File: src/rtl/aidc_lite_decomp_zrle_gen.sv
// Zero-run-length (nonzero-mask) block decompressor.
// A compressed block is a bit stream, MSB first. The first HDR_W bits of the sop word are a
// header and are dropped. The stream then holds NUM_BEATS beat codes. Each code is a
// LANES-bit nonzero mask followed by the nonzero words in descending lane order.
//
// Ports:
//   clk, rst_n             clock, asynchronous active-low reset
//   valid_i/ready_o        input word handshake; sop_i/eop_i mark the first/last word of a block
//   data_i                 code word, MSB first in the stream
//   valid_o/ready_i        output beat handshake
//   addr_o, data_o         beat index and decoded beat; both are zero whenever no beat is held,
//                          so they can be ORed with sibling decompressors
//   done_o                 block fully emitted (high from reset until the next sop)
//   err_o                  sticky protocol error
module aidc_lite_decomp_zrle_gen #(
  parameter int unsigned WORD_W    = 16,
  parameter int unsigned LANES     = 4,
  parameter int unsigned NUM_BEATS = 16,
  parameter int unsigned IN_W      = 32,
  parameter int unsigned HDR_W     = 2,
  parameter int unsigned BUF_W     = 256
) (
  input  logic                          clk,
  input  logic                          rst_n,
  input  logic                          valid_i,
  output logic                          ready_o,
  input  logic                          sop_i,
  input  logic                          eop_i,
  input  logic [IN_W-1:0]               data_i,
  output logic                          valid_o,
  input  logic                          ready_i,
  output logic [$clog2(NUM_BEATS)-1:0]  addr_o,
  output logic [LANES*WORD_W-1:0]       data_o,
  output logic                          done_o,
  output logic                          err_o
);

  localparam int unsigned AW = $clog2(NUM_BEATS);
  localparam int unsigned CW = $clog2(BUF_W + 1);
  localparam int unsigned DW = LANES * WORD_W;

  logic [BUF_W-1:0] buf_q, buf_d;
  logic [CW-1:0]    cnt_q, cnt_d;
  logic [AW:0]      beat_q, beat_d;   // beats decoded so far in this block
  logic             eop_seen_q, eop_seen_d;
  logic             valid_q, valid_d;
  logic [AW-1:0]    addr_q, addr_d;
  logic [DW-1:0]    data_q, data_d;
  logic             done_q, done_d;
  logic             err_q, err_d;

  logic [LANES-1:0] mask;
  logic [CW-1:0]    blen;
  logic [DW-1:0]    beat_data;
  logic [BUF_W-1:0] word_win;
  logic [CW:0]      free_bits;
  logic             accept;
  logic             dec;
  logic [CW-1:0]    cnt_after;
  logic [BUF_W-1:0] buf_after;
  logic [CW:0]      cnt_sum;

  assign mask = buf_q[BUF_W-1 -: LANES];

  // Walk lanes from the top; each set mask bit takes the next word after the mask.
  always_comb begin
    beat_data = '0;
    word_win  = '0;
    blen      = CW'(LANES);
    for (int k = LANES - 1; k >= 0; k--) begin
      if (mask[k]) begin
        word_win = buf_q << blen;
        beat_data[k*WORD_W +: WORD_W] = word_win[BUF_W-1 -: WORD_W];
        blen = blen + CW'(WORD_W);
      end
    end
  end

  assign free_bits = (CW+1)'(BUF_W) - {1'b0, cnt_q};
  // Once the block is done the next sop must always get in, even if leftover bits fill the buffer.
  assign ready_o   = done_q | (~eop_seen_q & (free_bits >= (CW+1)'(IN_W)));
  assign accept    = valid_i & ready_o;

  assign dec = ~done_q & (beat_q != (AW+1)'(NUM_BEATS)) & (~valid_q | ready_i) &
               ((cnt_q >= blen) | eop_seen_q);

  assign cnt_after = ~dec ? cnt_q : ((cnt_q >= blen) ? cnt_q - blen : '0);
  assign buf_after = dec ? (buf_q << blen) : buf_q;
  assign cnt_sum   = {1'b0, cnt_after} + (CW+1)'(IN_W);

  always_comb begin
    buf_d      = buf_after;
    cnt_d      = cnt_after;
    beat_d     = beat_q;
    eop_seen_d = eop_seen_q;
    valid_d    = valid_q;
    addr_d     = addr_q;
    data_d     = data_q;
    done_d     = done_q;
    err_d      = err_q;

    if (dec) begin
      valid_d = 1'b1;
      addr_d  = beat_q[AW-1:0];
      data_d  = beat_data;
      beat_d  = beat_q + (AW+1)'(1);
    end else if (valid_q && ready_i) begin
      valid_d = 1'b0;
      addr_d  = '0;
      data_d  = '0;
    end

    if (valid_q && ready_i && (addr_q == AW'(NUM_BEATS - 1))) begin
      done_d = 1'b1;
    end

    if (accept) begin
      if (sop_i) begin
        // A sop restarts everything, dropping any beat or decode in flight.
        buf_d      = {data_i[IN_W-HDR_W-1:0], {(BUF_W-IN_W+HDR_W){1'b0}}};
        cnt_d      = CW'(IN_W - HDR_W);
        beat_d     = '0;
        done_d     = 1'b0;
        eop_seen_d = eop_i;
        valid_d    = 1'b0;
        addr_d     = '0;
        data_d     = '0;
        if (!done_q) err_d = 1'b1;
      end else begin
        // Bits past cnt are always zero, so OR-ing the new word in is enough.
        buf_d = buf_after | ({data_i, {(BUF_W-IN_W){1'b0}}} >> cnt_after);
        cnt_d = (cnt_sum > (CW+1)'(BUF_W)) ? CW'(BUF_W) : cnt_sum[CW-1:0];
        if (eop_i) eop_seen_d = 1'b1;
        if (done_q && eop_seen_q) err_d = 1'b1;
      end
    end
  end

  always_ff @(posedge clk or negedge rst_n) begin
    if (!rst_n) begin
      buf_q      <= '0;
      cnt_q      <= '0;
      beat_q     <= '0;
      eop_seen_q <= 1'b0;
      valid_q    <= 1'b0;
      addr_q     <= '0;
      data_q     <= '0;
      done_q     <= 1'b1;
      err_q      <= 1'b0;
    end else begin
      buf_q      <= buf_d;
      cnt_q      <= cnt_d;
      beat_q     <= beat_d;
      eop_seen_q <= eop_seen_d;
      valid_q    <= valid_d;
      addr_q     <= addr_d;
      data_q     <= data_d;
      done_q     <= done_d;
      err_q      <= err_d;
    end
  end

  assign valid_o = valid_q;
  assign addr_o  = addr_q;
  assign data_o  = data_q;
  assign done_o  = done_q;
  assign err_o   = err_q;

endmodule
File: config.mk
export PLATFORM = ihp-sg13g2
export DESIGN_NAME = aidc_lite_decomp_zrle_gen
export DESIGN_NICKNAME = d
export VERILOG_FILES = /design/src/rtl/aidc_lite_decomp_zrle_gen.sv
export SDC_FILE = /design/constraint.sdc
export NUM_CORES = 1
export LEC_CHECK = 0
export BUFFER_PORTS_ARGS = -buffer_cell sg13g2_buf_2
export CORE_MARGIN = 17
export CORE_UTILIZATION = 58
export DETAILED_ROUTE_END_ITERATION = 10
export HOLD_SLACK_MARGIN = 0.12
export PLACE_DENSITY_LB_ADDON = 0.12
export SLEW_MARGIN = 20
export SYNTH_ARGS = -nofsm -noshare
export SYNTH_HDL_FRONTEND = slang
export SYNTH_SLANG_ARGS = --single-unit
File: constraint.sdc
create_clock -name clk -period 2.2 [get_ports clk]
set_input_delay 0.44 -clock clk [delete_from_list [all_inputs] [get_ports clk]]
set_output_delay 0.44 -clock clk [all_outputs]
set_load 0.01 [all_outputs]
# Word level (Yosys, flattened, before mapping)
# Index checks and enable logic that the tools add are counted.
[classes]
eq_ne = 3
n_bitwise = 12
addsub = 7
muxes = 39
n_reduce_logical = 7
shifts = 5
magnitude_cmp = 3
[ops]
columns = ["op", "n"]
rows = [
  ["256-bit two-way mux", 3],
  ["256-bit by 9-bit left shift with 256-bit output", 3],
  ["64-bit two-way mux", 4],
  ["256-bit bitwise OR", 1],
  ["256-bit by 5-bit left shift with 256-bit output", 1],
  ["256-bit by 9-bit right shift with 256-bit output", 1],
  ["16-bit two-way mux", 4],
  ["9-bit two-way mux", 7],
  ["5-bit two-way mux", 4],
  ["9-bit by 5-bit adder with 9-bit output (second input constant)", 2],
  ["4-bit two-way mux", 4],
  ["1-bit two-way mux", 12],
  ["9-bit by 6-bit adder with 10-bit output (second input constant)", 1],
  ["10-bit by 6-bit greater-or-equal comparator with 1-bit output (second input constant)", 1],
  ["10-bit by 9-bit greater-than comparator with 1-bit output (second input constant)", 1],
  ["9-bit by 9-bit subtractor with 10-bit output (first input constant)", 1],
  ["9-bit greater-or-equal comparator", 1],
  ["9-bit subtractor", 1],
  ["5-bit by 5-bit adder with 6-bit output (second input constant)", 1],
  ["6-bit two-way mux", 1],
  ["5-bit by 1-bit adder with 5-bit output (second input constant)", 1],
  ["1-bit AND", 5],
  ["5-bit inequality test (second input constant)", 1],
  ["4-bit == test (second input constant)", 1],
  ["other kinds (7)", 14],
]
[word_totals]
elab_cells = 85
reg_bits = 342
input_bits = 38
output_inout_bits = 72

# Logic depth before layout (Yosys ltp)
[logic_depth]
word_depth = 16
mapped_depth = 21
mapped_depth_nobuf = 11

# Least setup slack after synthesis
# Ideal clock, no wire load.
[synth_path]
path_type = "reg2reg"
startpoint = "register buf_q[255]"
endpoint = "register buf_q[167]"
setup_time_ns = 0.122
t_arrival_ns = 2.248
required_time_ns = 2.078
stages_incl_launch_ff = 19
path_buffers = 8
path_slack_ns = -0.170
period_less_slack_ns = 2.370
cell_sequence = "dfrbpq_1 -> buf_16 -> xor2_1 -> xnor2_1 -> buf_8 -> nor2_2 -> a221oi_1 -> buf_4 -> nand3_1 -> buf_4 -> a22oi_1 -> buf_4 -> buf_16 -> buf_16 -> buf_8 -> mux2_1 -> mux4_1 -> a221oi_1 -> nor2_1"
[synth_via]
elab_chain_cells = 15
elab_cells_between_ends = 19
classes_between = "add/sub: 4; order compare: 1; shift: 2; mux: 9; bitwise: 3"
[synth_lines]
columns = ["element", "line_no", "rtl"]
rows = [
  ["start, declared", "42", "logic [BUF_W-1:0] buf_q, buf_d;"],
  ["start signal, assigned", "151", "buf_q <= buf_d;"],
  ["5-bit two-way mux", "71", "if (mask[k]) begin"],
  ["5-bit by 5-bit adder with 6-bit output", "74", "blen = blen + CW'(WORD_W);"],
  ["6-bit two-way mux", "71", ""],
  ["9-bit by 5-bit adder with 9-bit output", "74", ""],
  ["9-bit two-way mux", "71", ""],
  ["9-bit by 5-bit adder with 9-bit output", "74", ""],
  ["9-bit two-way mux", "71", ""],
  ["9-bit greater-or-equal comparator", "85, 87", ""],
  ["1-bit bitwise OR", "85", "((cnt_q >= blen) | eop_seen_q);"],
  ["1-bit AND", "84", "assign dec = ~done_q & (beat_q != (AW+1)'(NUM_BEATS)) & (~valid_q | ready_i) &"],
  ["9-bit two-way mux", "87", "assign cnt_after = ~dec ? cnt_q : ((cnt_q >= blen) ? cnt_q - blen : '0);"],
  ["256-bit by 9-bit right shift with 256-bit output", "131", "buf_d = buf_after | ({data_i, {(BUF_W-IN_W){1'b0}}} >> cnt_after);"],
  ["256-bit bitwise OR", "131", ""],
  ["256-bit two-way mux", "118", "if (sop_i) begin"],
  ["256-bit two-way mux *", "117", "if (accept) begin"],
  ["via buf_d[167]", "42", ""],
]
# Mark *: on every way through the listed nets, which the timed path passes. The rest lies on a longest branch.
# A chain may end at the register's enable or synchronous reset.

# Final worst setup path
[layout_path]
startpoint = "register buf_q[253]"
endpoint = "register buf_q[200]"
[layout_via]
elab_chain_cells = 11
elab_cells_between_ends = 15
classes_between = "add/sub: 2; order compare: 1; shift: 2; mux: 7; bitwise: 3"
[layout_lines]
columns = ["element", "line_no"]
rows = [
  ["9-bit two-way mux", "71"],
  ["9-bit by 5-bit adder with 9-bit output", "74"],
  ["9-bit two-way mux", "71"],
  ["9-bit greater-or-equal comparator", "85, 87"],
  ["1-bit bitwise OR", "85"],
  ["1-bit AND", "84"],
  ["9-bit two-way mux", "87"],
  ["256-bit by 9-bit right shift with 256-bit output", "131"],
  ["256-bit bitwise OR", "131"],
  ["256-bit two-way mux", "118"],
  ["256-bit two-way mux *", "117"],
  ["via buf_d[200]", "42"],
]
# Marked as above.

==> results.cfg <==
[sta]
fmax_mhz = 349
period_share_pct = 130
hold_violations = 0
tightest_slew_ns = 0.414
final.setup.worst_slack_ns = -0.667
holdWs_ns = 0.294
final_max_slew_viol_count = 0
rsz0062_at_grt = yes
setup_viol = 273
drv_fanout = 0
maxSlewHeadroom_pct = 83.5
finalClockSkew_ns = 0.0166
min_period_ns = 2.87

[floorplanning]
start_util_pct = 58.9
die-area_sq_um = 116000
die_y_microns = 341
tap_cells = 0
fp.dieW_microns = 341
core_area_sq_um = 92600
boundaryPins = 110
rows = 80

[worst_setup_path]
cp.required_ns = 2.36
crit_fanout = 7
slowest_delay_ns = 0.32
cp_cell_sequence = buf_1, a21oi_2, o21ai_1, nand3_1, a221oi_1, buf_2, buf_1, a21o_1, buf_1, buf_1, nand2_2, buf_1, a221oi_1, a21oi_2, buf_8, a221oi_1, buf_8, o21ai_1
crit_slowest_cell = a221oi_1
start_kind = flop
crit_arrival_ns = 3.03
cpMostUsedCell = buf_1
cp.buffers_inverters = 8
critPathKind = flop to flop
cp-end-kind = flop
critical-path-top-delay-family = compound AO/OA/AOI/OAI gates

[logic_synthesis]
syn_inst = 4073
synthSimpleGateAreaFrac_pct = 20.9
synth_top_area_cell = dfrbpq_1
synth_top_area_share_pct = 30.7
synth-xor-area-share_pct = 0.373
syn_nets = 4111
ys_seq_area_share_pct = 30.7
ys_top_cells_by_area = dfrbpq_1 31%, o21ai_1 8.6%, mux2_1 8.6%
synth_comb_area_leader = compound AO/OA/AOI/OAI gates
yosysWarnings = 1
ys_ff_latch = 342
syn_avg_cell_area_sq_um = 13.4
synthMuxAreaShare_pct = 10.6
synth_area_sq_um = 54500
yosysUniqueCellTypes = 36
synth_compound_area_share_pct = 26.4

[min_path]
hold_path.class = flop to flop

[global_routing]
first_global_vias = 36000
antenna_found_initial = 0
grt-ovfl-total = 0
grt_max_degree = 9
grt_pass1_wl_microns = 290000
grt_use_total_pct = 22.0

[cts]
path_clk_slew_ns = 0.03
cts_buffers = 52
clock_latency_ns = 0.30
clockBufferDepth = 3
cts-root-buf = buf_16
cts_tree = done
htreeDepth = 3
cts_hold_buf = 0
clkSinkCount = 342

[finish]
multi_input_area_sq_um = 32500
final_cell_mix = 995 x buf_1, 518 x o21ai_1, 409 x nand2_1, 373 x buf_2, 337 x dfrbpq_1
drive_above_1_share_pct = 18.3
fill_cells = 4103
area_delta_synth_final_pct = 26.6
n_antenna_cell = 0
final_common_cell = buf_1
nNetsFinal = 5192
seq_area_sq_um = 16800

[drt]
vias = 40400
antenna_left = 0
drcViolationCount = 0
first_pass_iters = 5
viasPerCell = 7.83
wl_metal4_microns = 38700
drt_iter0_drc = 5721
wl_metal2_microns = 78600
wl_metal3_microns = 87500
wl_microns = 209000
wire_per_inst_microns = 40.5

[placement]
place.gp.congestion = 0.681
port_buffers = 109
dp_slack_ns = -0.642
post-dp-hpwl_microns = 165000

[status]
run_status = finished, violations left
violations = setup timing

[flow_run]
maxCapViolCount = 0
==> registers in the layout, summed over array words and instances, names as in the netlist <==
| signal | cells |
|---|---|
| done_o | 1 |
| eop_seen_q | 1 |
| valid_o | 1 |
| data_o | 64 |
| addr_o | 4 |
| buf_q | 256 |
| beat_q | 5 |
| err_o | 1 |
| cnt_q | 9 |
==> cells in the mapped netlist <==
cell,instances
nor2b_2,1
xnor2_1,11
buf_8,19
xor2_1,3
nor4_2,4
or4_1,5
nand2b_1,59
nor2_2,12
or2_1,21
nor3_2,5
nor2_1,274
nor2b_1,1
nor4_1,30
and3_1,41
a221oi_1,176
buf_1,421
mux2_1,257
buf_4,51
a21oi_2,12
nand2_1,461
and4_1,9
or3_1,5
buf_2,125
a22oi_1,276
nor3_1,42
buf_16,6
a21o_1,65
and2_1,126
inv_1,67
nand4_1,30
nand2_2,7
a21oi_1,346
o21ai_1,518
nand3_1,216
mux4_1,29
dfrbpq_1,342
==> kinds of logic (layout without fill, tap and decap cells) <==
family,count (synthesis),after routing
AOI/OAI and AO/OA,1393,1393
and+or+nand+nor,1349,1349
buffers and inverters,689,1775
DFF,342,342
muxes,286,286
xor gates and xnor gates,14,14
==> routing by layer <==
metal | vias to the layer above | global-route usage [%] | part of all wire [%]
Metal5 | - | 0.797 | 1.9
Metal4 | 360 | 6.08 | 19
Metal3 | 4462 | 34.0 | 42
Metal2 | 18500 | 49.0 | 38
Metal1 | 17100 | - | -
==> worst paths after layout <==
| path | start | to | slack, ns | cells after the start |
|---|---|---|---|---|
| worst max-delay path | buf_q[253] | buf_q[200] | -0.67 | 18 |
| worst min-delay path | data_o[63] | data_o[63] | 0.29 | 2 |
| worst max register to register | buf_q[253] | buf_q[200] | -0.67 | 18 |
| worst min register to register | data_o[63] | data_o[63] | 0.29 | 2 |
| max in group asynchronous | rst_n | cnt_q[5] | 1.01 | 4 |
| min in group asynchronous | rst_n | buf_q[197] | 0.43 | 1 |
==> worst min-delay path: stages, from the launching register on <==
cell	delay, ns
dfrbpq_1	0.17
nand2_1	0.04
a21oi_1	0.05
==> area by class of cell <==
cell class	instances	area share, %
clock buffers	57	3.75
clock inverters	2	0.0158
inverters	67	0.555
multi-input cells	3042	47.1
flip-flops and latches	342	24.3
repair buffers	1649	24.3
==> metrics by stage <==
stage                     util, %  TNS [ns]  area (sq um)  std cells
final                        74.5   -123.89         69000       5159
after floorplan                 -     -4.42         54600       4073
after CTS                    71.9    -67.57         66600       5073
after global placement       67.2   -119.97         62300       4902
after global routing         74.5   -146.87         69000       5159
after detailed placement     67.2   -139.81         62300       4902
==> timing repair <==
action	in CTS	in global routing
setup buffers	123	120
endpoints found under the setup margin	338	339
endpoints found under the hold margin	0	0
resized for setup	184	281
pin swaps	118	212
Power is left out: the tool's default activity adds up to more than one toggle a clock period on the data nets, which glitch-free logic cannot reach.
